<file path="src/rtl/loader_pkg.sv">
// Shared types and default constants for the program loader.
package loader_pkg;

    typedef enum logic [2:0] {
        HDR,
        DATA,
        CSUM,
        DONE,
        ERR
    } loader_state_t;

    localparam int unsigned LOADER_MAX_WORDS = 23001;
    localparam logic [7:0]  LOADER_ACK_BYTE  = 8'hAA;
    localparam logic [7:0]  LOADER_NAK_BYTE  = 8'h55;

endpackage

</file>
<file path="src/rtl/byte_word_assembler.sv">
// Packs a little-endian byte stream into 32-bit words; word_valid fires
// combinationally in the cycle the 4th byte arrives.
module byte_word_assembler (
    input  logic        clk,
    input  logic        rstn,
    input  logic        clear,
    input  logic        in_valid,
    input  logic [7:0]  in_byte,
    output logic        word_valid,
    output logic [31:0] word
);

    logic [1:0] byte_idx_reg;

    always_ff @(posedge clk or posedge rstn) begin
        if (rstn) begin
            byte_idx_reg <= 2'd0;
        end else if (clear) begin
            byte_idx_reg <= 2'd0;
        end else if (in_valid) begin
            byte_idx_reg <= byte_idx_reg + 2'd1;
        end
    end

    // Only the low three lanes are stored; the top lane is the live input byte.
    genvar gi;
    generate
        for (gi = 0; gi < 3; gi++) begin : g_lane
            logic [7:0] lane_reg;

            always_ff @(posedge clk or posedge rstn) begin
                if (rstn) begin
                    lane_reg <= 8'd0;
                end else if (in_valid && !clear && (byte_idx_reg == 2'(gi))) begin
                    lane_reg <= in_byte;
                end
            end

            assign word[8*gi+7:8*gi] = lane_reg;
        end
    endgenerate

    assign word[31:24] = in_byte;
    assign word_valid  = in_valid && !clear && (byte_idx_reg == 2'd3);

endmodule

</file>
<file path="src/rtl/program_loader.sv">
// Loads a header-prefixed word image into instruction memory and acknowledges it.
// Define PROGRAM_LOADER_CHECKSUM_EN to require a trailing 32-bit sum word.
module program_loader
    import loader_pkg::*;
#(
    parameter int unsigned MAX_WORDS = LOADER_MAX_WORDS,
    parameter logic [7:0]  ACK_BYTE  = LOADER_ACK_BYTE,
    parameter logic [7:0]  NAK_BYTE  = LOADER_NAK_BYTE
) (
    input  logic        clk,
    input  logic        rstn,
    input  logic        rx_valid,
    input  logic [7:0]  rx_data,
    output logic [31:0] pro_addr,
    output logic [31:0] pro_data,
    output logic        memwrite,
    output logic        load_done,
    output logic        load_error,
    output logic        tx_valid,
    output logic [7:0]  tx_data
);

`ifdef PROGRAM_LOADER_CHECKSUM_EN
    localparam loader_state_t POST_DATA = CSUM;
`else
    localparam loader_state_t POST_DATA = DONE;
`endif

    loader_state_t state_reg, state_next;
    logic [31:0]   n_reg, n_next;
    logic [31:0]   word_idx_reg, word_idx_next;
`ifdef PROGRAM_LOADER_CHECKSUM_EN
    logic [31:0]   sum_reg, sum_next;
`endif

    logic [31:0] pro_addr_reg, pro_addr_next;
    logic [31:0] pro_data_reg, pro_data_next;
    logic        memwrite_reg, memwrite_next;
    logic        load_done_reg, load_done_next;
    logic        load_error_reg, load_error_next;
    logic        tx_valid_reg, tx_valid_next;
    logic [7:0]  tx_data_reg, tx_data_next;

    logic        word_valid;
    logic [31:0] word;
    logic        terminal;
    logic        enter_done;
    logic        enter_err;

    assign terminal = (state_reg == DONE) || (state_reg == ERR);

    byte_word_assembler u_assembler (
        .clk        (clk),
        .rstn       (rstn),
        .clear      (terminal),
        .in_valid   (rx_valid),
        .in_byte    (rx_data),
        .word_valid (word_valid),
        .word       (word)
    );

    always_ff @(posedge clk or posedge rstn) begin
        if (rstn) begin
            state_reg      <= HDR;
            n_reg          <= 32'd0;
            word_idx_reg   <= 32'd0;
`ifdef PROGRAM_LOADER_CHECKSUM_EN
            sum_reg        <= 32'd0;
`endif
            pro_addr_reg   <= 32'd0;
            pro_data_reg   <= 32'd0;
            memwrite_reg   <= 1'b0;
            load_done_reg  <= 1'b0;
            load_error_reg <= 1'b0;
            tx_valid_reg   <= 1'b0;
            tx_data_reg    <= 8'd0;
        end else begin
            state_reg      <= state_next;
            n_reg          <= n_next;
            word_idx_reg   <= word_idx_next;
`ifdef PROGRAM_LOADER_CHECKSUM_EN
            sum_reg        <= sum_next;
`endif
            pro_addr_reg   <= pro_addr_next;
            pro_data_reg   <= pro_data_next;
            memwrite_reg   <= memwrite_next;
            load_done_reg  <= load_done_next;
            load_error_reg <= load_error_next;
            tx_valid_reg   <= tx_valid_next;
            tx_data_reg    <= tx_data_next;
        end
    end

    always_comb begin
        state_next    = state_reg;
        n_next        = n_reg;
        word_idx_next = word_idx_reg;
`ifdef PROGRAM_LOADER_CHECKSUM_EN
        sum_next      = sum_reg;
`endif
        case (state_reg)
            HDR: begin
                if (word_valid) begin
                    n_next        = word;
                    word_idx_next = 32'd0;
`ifdef PROGRAM_LOADER_CHECKSUM_EN
                    sum_next      = 32'd0;
`endif
                    if (word == 32'd0) begin
                        state_next = POST_DATA;
                    end else if (word > MAX_WORDS) begin
                        state_next = ERR;
                    end else begin
                        state_next = DATA;
                    end
                end
            end
            DATA: begin
                if (word_valid) begin
                    word_idx_next = word_idx_reg + 32'd1;
`ifdef PROGRAM_LOADER_CHECKSUM_EN
                    sum_next      = sum_reg + word;
`endif
                    if (word_idx_reg == n_reg - 32'd1) begin
                        state_next = POST_DATA;
                    end
                end
            end
`ifdef PROGRAM_LOADER_CHECKSUM_EN
            CSUM: begin
                if (word_valid) begin
                    state_next = (word == sum_reg) ? DONE : ERR;
                end
            end
`endif
            default: begin
                state_next = state_reg;
            end
        endcase
    end

    // Outputs are registered from these values, giving the one-cycle latency
    // from the completing byte to the write / acknowledge.
    always_comb begin
        memwrite_next   = (state_reg == DATA) && word_valid;
        pro_addr_next   = memwrite_next ? ((word_idx_reg + 32'd1) << 2) : pro_addr_reg;
        pro_data_next   = memwrite_next ? word : pro_data_reg;
        enter_done      = (state_next == DONE) && (state_reg != DONE);
        enter_err       = (state_next == ERR) && (state_reg != ERR);
        load_done_next  = load_done_reg | enter_done;
        load_error_next = load_error_reg | enter_err;
        tx_valid_next   = enter_done | enter_err;
        tx_data_next    = tx_data_reg;
        if (enter_done) begin
            tx_data_next = ACK_BYTE;
        end else if (enter_err) begin
            tx_data_next = NAK_BYTE;
        end
    end

    assign pro_addr   = pro_addr_reg;
    assign pro_data   = pro_data_reg;
    assign memwrite   = memwrite_reg;
    assign load_done  = load_done_reg;
    assign load_error = load_error_reg;
    assign tx_valid   = tx_valid_reg;
    assign tx_data    = tx_data_reg;

endmodule

</file>
<file path="config.mk">
export PLATFORM = asap7
export DESIGN_NAME = program_loader
export DESIGN_NICKNAME = d
export VERILOG_FILES = /design/src/rtl/loader_pkg.sv /design/src/rtl/byte_word_assembler.sv /design/src/rtl/program_loader.sv
export SDC_FILE = /design/constraint.sdc
export NUM_CORES = 1
export LEC_CHECK = 0
export BUFFER_PORTS_ARGS = -buffer_cell BUFx3_ASAP7_75t_R
export CAP_MARGIN = 5
export CELL_PAD_IN_SITES_DETAIL_PLACEMENT = 2
export CELL_PAD_IN_SITES_GLOBAL_PLACEMENT = 2
export CORE_MARGIN = 1
export CORE_UTILIZATION = 45
export CORNER = WC
export DETAILED_ROUTE_END_ITERATION = 10
export HOLD_SLACK_MARGIN = 6.0
export PLACE_DENSITY_LB_ADDON = 0.25
export SETUP_SLACK_MARGIN = 20.0
export SLEW_MARGIN = 20
export SYNTH_ARGS = -nofsm -noshare
export SYNTH_HDL_FRONTEND = slang
export SYNTH_SLANG_ARGS = --single-unit
</file>
<file path="constraint.sdc">
# times in ps, capacitances in fF
create_clock -name clk -period 2380 [get_ports clk]
set_clock_uncertainty 5 [all_clocks]
set_input_delay 119 -clock clk [delete_from_list [all_inputs] [get_ports clk]]
set_output_delay 119 -clock clk [all_outputs]
set_load 5 [all_outputs]
</file>
== Word level (Yosys, flattened, before mapping) ==
Cells that the tools add are included.
Operators by class
  $add $sub $neg: 3
  order comparisons: 1
  equality and inequality tests: 13
  multiplexer cells: 13
  bitwise gates (word level): 3
  reductions and logical operators: 18
Operator list (number)
  $mux W32: 2
  $pmux W32 S2: 1
  $add A32 B1 Y32 const B: 1
  $eq A32 B32 Y1: 1
  $gt A32 B15 Y1 const B: 1
  $logic_not A32 Y1: 1
  $sub A32 B1 Y32 const B: 1
  $mux W8: 2
  $mux W3: 5
  $logic_and A1 B1 Y1: 8
  $eq A3 B2 Y1 const B: 2
  $eq A3 B3 Y1 const B: 2
  $pmux W3 S2: 1
  $reduce_bool A2 Y1: 3
  $eq A2 B2 Y1 const B: 2
  $mux W2: 2
  $ne A2 B2 Y1 const B: 2
  $eq A3 B1 Y1 const B: 1
  $logic_not A3 Y1: 1
  $ne A3 B2 Y1 const B: 1
  $ne A3 B3 Y1 const B: 1
  $or A1 B1 Y1: 3
  $reduce_and A3 Y1: 1
  $add A2 B1 Y2 const B: 1
  5 further kinds: 5
Storage, ports and cells
  register bits after elaboration: 167
  input port bits: 11
  word-level logic and storage cells: 65

== Depth between registers and ports, before layout ==
Gate-level depths: netlist of run 1.
  word-level depth: 11
  gate-level depth with buffers: 11
  depth with buffers taken out: 7

== Modules after synthesis ==
Synthesis of run 1 repeated with hierarchy kept, for this count alone.
Second synthesis, totals
  cells, all modules: 950
  area total of the unflattened synthesis: 134.063 µm²
By module, submodules not included
  program_loader: instances 1, cells an instance 808, area each 114.059 µm², sequential area each 51.176 µm²
  byte_word_assembler: instances 1, cells an instance 142, area each 20.004 µm², sequential area each 9.856 µm²

== Least setup slack after synthesis of run 1 ==
OpenSTA, ideal clock, no wires.
  kind: reg2reg
  start: register word_idx_reg[4]
  end: register word_idx_reg[31]
  arrival time: 656.0 ps
  path slack: 1685.5 ps
  stages on the path, launching flop included: 11
  buffers on the path: 3
  path through: DFFASRHQNx1 OR5x1 OR5x1 BUFx3 OR3x1 BUFx6f OR3x1 BUFx6f OR5x1 XOR2x2 AND2x4
Between the ends
  cells in the longest elaborated chain, start to end: 3
RTL lines
  start, declared: RTL line program_loader.sv:31  | logic [31:0] word_idx_reg, word_idx_next;
  start signal, assigned: RTL line program_loader.sv:80  | word_idx_reg <= word_idx_next;
  $add A32 B1 Y32
  $mux W32: RTL line program_loader.sv:119  | if (word_valid) begin
  $pmux W32 S2: RTL line program_loader.sv:101  | case (state_reg)
No other way between the ends. The select of a mux whose other input is x is not followed.
A chain may end at the register's enable or synchronous reset.

== Worst setup path after layout of run 1 ==
  start: register word_idx_reg[0]
  end: register word_idx_reg[31]
The elaborated chain is that of the path after synthesis.

==> results of run 1 <==
-- worst paths after layout --
check | start | endpoint | depth (start not counted)
worst max-delay path | word_idx_reg[0] | word_idx_reg[31] | 7
worst min-delay path | rx_data[1] | u_assembler.g_lane[1].lane_reg[1] | 2
worst max register to register | word_idx_reg[0] | word_idx_reg[31] | 7
worst min register to register | pro_addr[16] | pro_addr[16] | 1
max in group asynchronous | rstn | n_reg[23] | 4
min in group asynchronous | rstn | memwrite | 2
-- power groups by stage --
| stage | logic, mW | clock network, mW | registers [mW] |
|---|---|---|---|
| finish | 0.0277 | 0.0560 | 0.0701 |
| global route | 0.0291 | 0.0585 | 0.0707 |
| CTS | 0.0278 | 0.0564 | 0.0702 |
| detailed placement | 0.0275 | 0 | 0.0712 |
| global placement | 0.0270 | 0 | 0.0711 |
| floorplan | 0.0239 | 0 | 0.0690 |
-- logic make-up (layout without fill, tap and decap cells) --
family          Yosys count  count (layout)
simple gates            276             276
compound gates          199             199
flops                   161             161
buf+inv                 152             217
xor+xnor                 65              65
other cells               2             163
-- per-stage QoR --
| stage | setup WS (ps) | total power, mW | hold WS (ps) |
|---|---|---|---|
| finish | 1597 | 0.154 | 28.5 |
| global placement | 1623 | 0.0982 | 75.8 |
| floorplan | 1484 | 0.0929 | 72.1 |
| global route | 1575 | 0.158 | 21.5 |
| detailed placement | 1613 | 0.0987 | 76.7 |
| CTS | 1602 | 0.154 | 25.9 |
-- area by class of cell --
class / count / area [um2] / share of cell area
inverter: 96 / 4.29 / 0.0292
sequential: 161 / 61.0 / 0.416
clock inverter: 11 / 1.76 / 0.0120
multi-input combinational: 540 / 57.1 / 0.389
tie: 163 / 7.13 / 0.0486
tap: 122 / 3.56 / 0.0242
clock buffer: 20 / 3.98 / 0.0271
timing repair buffer: 90 / 7.89 / 0.0538
-- synthesized netlist by cell type --
library cell and instances:
AND2x2 37, AND2x4 1, AND3x1 34, AND4x1 18
AND5x1 7, AO21x1 36, AO22x1 2, AOI211x1 1
AOI21x1 25, BUFx2 51, BUFx3 1, BUFx4f 1
BUFx6f 3, DFFASRHQNx1 161, INVx1 96, NAND2x1 96
NAND3x1 6, NOR2x1 12, OA211x2 2, OA21x2 86
OAI21x1 45, OAI22x1 2, OR2x2 19, OR3x1 22
OR4x1 14, OR5x1 10, TIEHIx1 1, TIELOx1 1
XNOR2x2 44, XOR2x2 21
-- metal layers --
metal / GRT usage / vias up
M1: - / 3069
M2: 0.231 / 4885
M3: 0.204 / 339
M4: 0.0232 / 54
M5: 0.0188 / 0
M6: 0 / 0
M7: 0 / -
-- critical path: stages, from the launching register on --
cell,delay [ps]
DFFASRHQNx1,143
OR5x1,111
OR5x1,121
OR3x1,97
OR3x1,95
OR5x1,90
XOR2x2,57
AND2x4,27
==> impl_metrics.toml, run 1 <==
[route]
wl_mm = 2.75
vias = 8347
m2_length_mm = 1.14
vias_per_cell = 6.94
first_pass_iters = 3
dr.first_iter.drc_count = 223
drcViolationCount = 0
routedWlPerCell_um = 2.29
route.m3.wl_mm = 1.42
dr_wl_m4_um = 149
ant_nets = 0
top_layer_used = "M5"

[worst_setup_path]
cp_max_fo = 10
critPathKind = "register to register"
required_ps = 2470
worstPathArrival_ps = 873
r2r_slack_ps = 1597
startpoint_type = "register"
endpoint_kind = "register"

[sta]
tns_ps = 0
worstMarginPinSlew_ps = 238
relSlewSlack = 0.255
drv_slew = 0
period_minus_slack_ps = 783
final-setup-viol-count = 0
hold_viol = 0
fmaxAchievable_ghz = 1.28
post-route-period-util = 0.329
rsz0062_at_grt = "false"

[placed_design]
gp_congestion = 0.566
placed_cells = 1172
place_area_um2 = 141
dp_hpwl_mm = 1.99
portBuffers = 84

[clock_tree]
cts_tree = "built"
h-tree-depth = 4
post_cts_resized = 0
clock-sinks = 161
cts.path.max_buffers = 2
hold_buffers = 0
clk_latency_ps = 129
clkTransAtPathRegs_ps = 29
root_buffer = "BUFx4"
numCtsBuffers = 17
cts_setup_buffers = 0

[yosys]
yosys.area.top_type = "DFFASRHQNx1"
synth_comb_area_leader = "simple AND/OR/NAND/NOR gates"
syn-cell-area_um2 = 127
yosys.area_share.simple = 0.202
synth_fa_ha_area_frac = 0
synth_area_leaders = "DFFASRHQNx1 48%, OA21x2 6.9%, NAND2x1 6.6%, XNOR2x2 5.6%, OAI21x1 4.1%"
ys_types = 30
synth_top_area_share = 0.481
synth_compound_area_frac = 0.166
avgSynthCellArea_um2 = 0.148
seq_area_frac_synth = 0.481
ys_ff_latch = 161
syn_inst = 855
synth_xor_area_frac = 0.0822
yosys_warnings = 1

[grt]
grt_max_degree = 77
grt_pass1_vias = 8042
grt_pass1_wl_mm = 4.32
grt_use_total = 0.0976
grt.overflow.total = 0

[flow_run]
drv_cap = 0

[min_path]
hp-class = "input port to register"

[final_layout]
final_nets = 1080
fin_cells = 1203
final_cell_mix = "161 x DFFASRHQNx1, 161 x TIEHIx1, 96 x NAND2x1, 94 x INVx1, 86 x OA21x2"
num_antenna_cells = 0
drive_gt1_frac = 0.308
fill_cells = 1866
postLayoutCellArea_um2 = 147
final_util = 0.532
syn2layout_area_growth_pct = 15.7

[die]
die_x_um = 18.8
num_rows = 61
dieArea_um2 = 353
die_y_um = 18.8
pin_count = 87
core_area_um2 = 276
start_util = 0.460

[power_and_ir_drop]
seq_power_share = 0.456
swShare = 0.323
pwr-share-comb = 0.180
internal-power_mw = 0.103
p_leak_nw = 1540
p_per_area_nw_per_um2 = 1050
power_frac_clock = 0.364
p_switching_mw = 0.0497
ir_worst_vdd_v = 0.000378

[status]
outcome = "finished, final reports clean"
Note: power is estimated with default switching activity, not from simulation.
==> run 2: changes to the inputs <==
- ABC_AREA: not set -> 1
- CORE_UTILIZATION: 45 -> 37
- clock period: 2380 -> 670 ps (I/O delays scaled with it)
==> run 2 against run 1 <==
  * Register-to-register slack worse by 1500 ps
  * Clock power grew to 3.6 times the previous value
  * Critical path depth is 5 higher
  * Maximum frequency is 26% higher
  * Critical path type unchanged
  * Critical endpoint is now state_reg[1]
  * Largest cell class is now multi-input combinational cells
  * Highest routed layer unchanged
==> impl_metrics.toml, run 2 <==
[status]
outcome = "finished, final reports clean"

[sta]
fmaxAchievable_ghz = 1.61
final-setup-viol-count = 0
hold_viol = 0
tns_ps = 0
drv_slew = 0
period_minus_slack_ps = 621
rsz0062_at_grt = "false"
relSlewSlack = 0.268
worstMarginPinSlew_ps = 234
post-route-period-util = 0.927

[final_layout]
final_nets = 1384
final_cell_mix = "195 x INVx1, 161 x DFFASRHQNx1, 161 x TIEHIx1, 148 x NOR2x1, 123 x AO21x1"
drive_gt1_frac = 0.200
num_antenna_cells = 0
syn2layout_area_growth_pct = 18.6
final_common_cell = "INVx1"
fill_cells = 2530

[yosys]
syn_inst = 1084
yosys.area.top_type = "DFFASRHQNx1"
seq_area_frac_synth = 0.424
synth_area_leaders = "DFFASRHQNx1 42%, NOR2x1 9.0%, AO21x1 7.5%, NAND2x1 6.4%, INVx1 6.0%"
yosys_warnings = 1
yosysMostFrequentCell = "INVx1"
ys_ff_latch = 161
synthArstFlopShare = 1.00
synth_top_area_share = 0.424
ys_types = 33
dominantRegCellSynth = "DFFASRHQNx1"
avgSynthCellArea_um2 = 0.133
syn-cell-area_um2 = 144
synthTopCellsByCount = "197 x INVx1, 161 x DFFASRHQNx1, 148 x NOR2x1"

[clock_tree]
h-tree-depth = 4
clock-sinks = 161
root_buffer = "BUFx4"
clkTransAtPathRegs_ps = 26
clk_latency_ps = 130
numCtsBuffers = 17
cts.path.max_buffers = 2
cts_tree = "built"

[die]
pin_count = 87
die_y_um = 21.7
die_x_um = 21.7
core_area_um2 = 382
dieArea_um2 = 472
start_util = 0.377
num_rows = 72

[route]
vias = 9852
route.m3.wl_mm = 1.69
ant_nets = 0
dr.first_iter.drc_count = 178
m2_length_mm = 1.44
wl_mm = 3.34
dr_wl_m4_um = 166
routedWlPerCell_um = 2.19
vias_per_cell = 6.44
drcViolationCount = 0
first_pass_iters = 4

[power_and_ir_drop]
finalPower_mw = 0.482
p_leak_nw = 1950
p_per_area_nw_per_um2 = 2820
ir_worst_vdd_v = 0.00148

[worst_setup_path]
endpoint_kind = "register"
startpoint_type = "register"
worstPathArrival_ps = 708
slowest_delay_ps = 128
path_cells = "NAND2x2 > NOR2x2 > NAND2x1 > NOR2x1 > NAND3x2 > NOR3x1 > XOR2x2 > NOR2x1 > NAND2x1 > NOR2x1 > AOI21x1 > NAND2x1"
cp_max_fo = 6
worst_path_max_delay_cell = "DFFASRHQNx1"
critPathKind = "register to register"
required_ps = 757

[min_path]
hp-class = "input port to register"

[placed_design]
portBuffers = 84
gp_congestion = 0.543
dp_hpwl_mm = 2.54

[flow_run]
drv_cap = 0

[grt]
grt_pass1_vias = 9714
grt_use_total = 0.0867
grt.overflow.total = 0
grt_pass1_wl_mm = 5.22
grt_max_degree = 69
run 2: cell count changes after synthesis, moves of 30 or more:
| cell | before | now |
|---|---|---|
| NOR2x1 | 12 | 148 |
| AO21x1 | 36 | 123 |
| INVx1 | 96 | 197 |
| OA21x2 | 86 | 7 |
| OAI22x1 | 2 | 32 |
| XNOR2x2 | 44 | 6 |
run 2: worst max-delay path: cells and delay by family (launching register included):
kind            cells  cell delay [ps]
compound gates      1               34
simple gates       10              356
xor+xnor            1               58
flops               1              128
run 2: area by class of cell:
class,instances,area (um2),area share
clock buffers,19,3.75,0.0220
flip-flops and latches,161,61.0,0.358
inverters,199,8.84,0.0518
repair buffers,160,13.3,0.0777
clock inverters,13,2.27,0.0133
tie cells,163,7.13,0.0418
well taps,144,4.20,0.0246
multi-input cells,671,70.2,0.411
run 2: power by group:
group | leakage [nW] | switching, mW | internal (mW) | total, mW
registers | 394 | 0.0212 | 0.190 | 0.212
logic | 1460 | 0.0419 | 0.0264 | 0.0698
clock network | 102 | 0.0982 | 0.102 | 0.200
total | 1950 | 0.161 | 0.318 | 0.482
run 2: through the flow:
step | hold WS [ps] | util | cells | instance area [um2] | worst slack (ps)
final | 16.5 | 0.447 | 1530 | 171 | 48.7
after global routing | 6.63 | 0.447 | 1530 | 171 | 20.5
after CTS | 7.81 | 0.445 | 1524 | 170 | 36.2
after detailed placement | 72.6 | 0.423 | 1456 | 161 | 42.5
after global placement | 71.9 | 0.423 | 1456 | 161 | 56.9
after floorplan | 39.1 | - | 1245 | 151 | 63.4
run 2: cells by family after synthesis:
kind of cell / after synthesis / share of synthesized area
buffers and inverters: 250 / 0.0876
and+or+nand+nor: 399 / 0.274
AOI/OAI and AO/OA: 235 / 0.172
DFF: 161 / 0.424
xor gates and xnor gates: 37 / 0.0413
other: 2 / 0.000608
run 2: final timing paths:
check                                                    end  slack, ps  depth (start not counted)       start
setup / recovery                                state_reg[1]         49                         12   n_reg[17]
hold / removal             u_assembler.g_lane[1].lane_reg[4]         17                          5  rx_data[4]
setup reg to reg                                state_reg[1]         49                         12   n_reg[17]
hold reg to reg                                   load_error         77                          1  load_error
max in group asynchronous                    word_idx_reg[7]        527                          6        rstn
min in group asynchronous                         load_error         31                          6        rstn
run 2: repair_timing:
action                     in CTS  in global routing
setup buffers                   0                  5
hold endpoints to repair      109                  2
hold buffers                   36                  1
setup endpoints to repair       0                  4
run 2: routing by layer:
metal	GRT usage	up-vias	share of wire
M1	-	3822	-
M2	0.204	5665	0.43
M3	0.180	309	0.51
M4	0.0210	56	0.050
M5	0.0168	0	0.014
M6	0	0	0
M7	0	-	0
==> run 3: changes to the inputs <==
==> constraint.sdc (replaced) <==
# times in ps, capacitances in fF
create_clock -name clk -period 670 [get_ports clk]
set_clock_uncertainty 5 [all_clocks]
set_input_delay 134 -clock clk [delete_from_list [all_inputs] [get_ports clk]]
set_output_delay 134 -clock clk [all_outputs]
set_load 5 [all_outputs]
==> run 3 against run 2 <==
  * Sequential share of layout area rose by 0.21 points
  * Clock power about the same
  * First-iteration DRC count fell by 1.7%
  * Die area did not move
  * Setup slack worse by 1.5 ps
  * Highest routed layer unchanged
  * Flip-flop and latch count stayed put
  * Largest power group unchanged
  * Global-route usage is 0.074 points lower
  * Power is 0.29% higher
  * Core utilization decreased by 0.26 points
  * Critical path type unchanged
  * Final area fell by 0.58%
  * Register-to-register slack worse by 2 ps
==> impl_metrics.toml, run 3 (synthesis gave the netlist of run 2 again) <==
[worst_setup_path]
endpoint_kind = "register"
slowest_delay_ps = 106
startpoint_type = "register"
cp_num_buf_inv = 1
r2r_start = "n_reg[13]"
cp_max_fo = 6
required_ps = 759
crit_path_start = "n_reg[13]"
worst_path_max_delay_cell = "DFFASRHQNx1"
worstPathArrival_ps = 712
cp_top_family = "simple AND/OR/NAND/NOR gates"
critPathKind = "register to register"
path_cells = "NAND2x1 > NOR2x1 > BUFx2 > NAND2x1 > NOR2x1 > NAND3x2 > NOR3x1 > XOR2x2 > NOR2x1 > NAND2x1 > NOR2x1 > AOI21x1 > NAND2x1"

[clock_tree]
root_buffer = "BUFx4"
cts_tree = "built"
clkTransAtPathRegs_ps = 29
clk_latency_ps = 132
numCtsBuffers = 17
cts.path.max_buffers = 2
h-tree-depth = 4
clock-sinks = 161

[route]
dr.first_iter.drc_count = 175
wl_mm = 3.26
drcViolationCount = 0
ant_nets = 0
vias_per_cell = 6.48
routedWlPerCell_um = 2.16
first_pass_iters = 3
vias = 9769

[grt]
grt_pass1_vias = 9502
grt_use_total = 0.0859
grt_max_degree = 77
grt_pass1_wl_mm = 5.17
grt.overflow.total = 0

[power_and_ir_drop]
p_per_area_nw_per_um2 = 2850
ir_worst_vdd_v = 0.00129
p_leak_nw = 1950

[min_path]
hp-start = "rx_data[1]"
hp-class = "input port to register"

[final_layout]
seqCellArea_um2 = 61.0
final_nets = 1362
final_cell_mix = "195 x INVx1, 161 x DFFASRHQNx1, 161 x TIEHIx1, 148 x NOR2x1, 123 x AO21x1"
syn2layout_area_growth_pct = 17.9
fill_cells = 2449
drive_gt1_frac = 0.188
final_common_cell = "INVx1"
num_antenna_cells = 0
multi_input_area_um2 = 70.2

[sta]
setup_slack_ps = 47.2
final-setup-viol-count = 0
fmaxAchievable_ghz = 1.61
period_minus_slack_ps = 623
tns_ps = 0
post-route-period-util = 0.930
drv_slew = 0
worstMarginPinSlew_ps = 229
rsz0062_at_grt = "false"
hold_viol = 0
relSlewSlack = 0.285

[die]
die_y_um = 21.7
start_util = 0.377
dieArea_um2 = 472
die_x_um = 21.7
num_rows = 72
core_area_um2 = 382
pin_count = 87

[placed_design]
portBuffers = 84
gp_congestion = 0.542
dp_hpwl_mm = 2.53
post-place-ws_ps = 43.8

[flow_run]
drv_cap = 0

[status]
outcome = "finished, final reports clean"
[run 3: changes by cell type in the layout (fill, tap and decap cells not counted)]
| cell | before | now |
|---|---|---|
| BUFx10 | 17 | 16 |
| BUFx16f | 0 | 1 |
| BUFx2 | 68 | 47 |
| BUFx5 | 4 | 3 |
| BUFx8 | 2 | 0 |
| CKINVDCx10 | 0 | 1 |
| CKINVDCx8 | 0 | 1 |
| INVx4 | 3 | 1 |
| INVx5 | 4 | 3 |
| INVx8 | 1 | 4 |
| NAND2x1 | 106 | 105 |
| NAND2x2 | 6 | 7 |
[run 3: area by class of cell]
class / count / area share
multi-input cells: 671 / 0.414
flip-flops and latches: 161 / 0.360
repair buffers: 138 / 0.0693
inverters: 199 / 0.0521
tie cells: 163 / 0.0420
well taps: 144 / 0.0247
clock buffers: 17 / 0.0198
clock inverters: 15 / 0.0183
[run 3: report_power, final]
group | total (mW) | switching [mW] | internal, mW
Clock | 0.203 | 0.106 | 0.0975
Combinational | 0.0691 | 0.0425 | 0.0251
Sequential | 0.211 | 0.0203 | 0.190
Total | 0.483 | 0.169 | 0.312
[run 3: path summary, 6_finish.rpt]
| check | to | slack [ps] | cells after the start |
|---|---|---|---|
| max | state_reg[1] | 47 | 13 |
| min | n_reg[25] | 34 | 2 |
| max reg2reg | state_reg[1] | 47 | 13 |
| min reg2reg | pro_addr[19] | 77 | 1 |
| max in group asynchronous | pro_addr[25] | 411 | 5 |
| min in group asynchronous | load_error | 43 | 3 |
[run 3: stage by stage]
| step | hold WS [ps] | area, um2 | utilization | power (mW) | std cells |
|---|---|---|---|---|---|
| finish | 33.9 | 170 | 0.444 | 0.483 | 1508 |
| global route | 20.9 | 170 | 0.444 | 0.501 | 1508 |
| CTS | 26.2 | 168 | 0.440 | 0.487 | 1490 |
| detailed placement | 78.5 | 162 | 0.423 | 0.283 | 1458 |
| global placement | 77.5 | 162 | 0.423 | 0.282 | 1458 |
| floorplan | 73.2 | 151 | - | 0.268 | 1245 |
[run 3: metal layers]
layer	GRT usage	vias up	routed length (um)
M7	0	-	0
M2	0.205	5645	1420
M3	0.173	292	1600
M1	-	3778	-
M6	0	0	0
M4	0.0229	54	179
M5	0.0189	0	54
[run 3: repair_timing]
item | CTS | global route
setup endpoints to repair | 0 | 4
setup buffers | 0 | 16
endpoints found under the hold margin | 0 | 2
hold buffers | 0 | 1
gates resized for setup | 0 | 1
[run 3: worst reg2reg max path, delay by kind of cell (launching register included)]
kind | cells | stage delay [ps]
simple gates | 10 | 333
buf+inv | 1 | 50
flops | 1 | 106
xor+xnor | 1 | 57
compound gates | 1 | 34
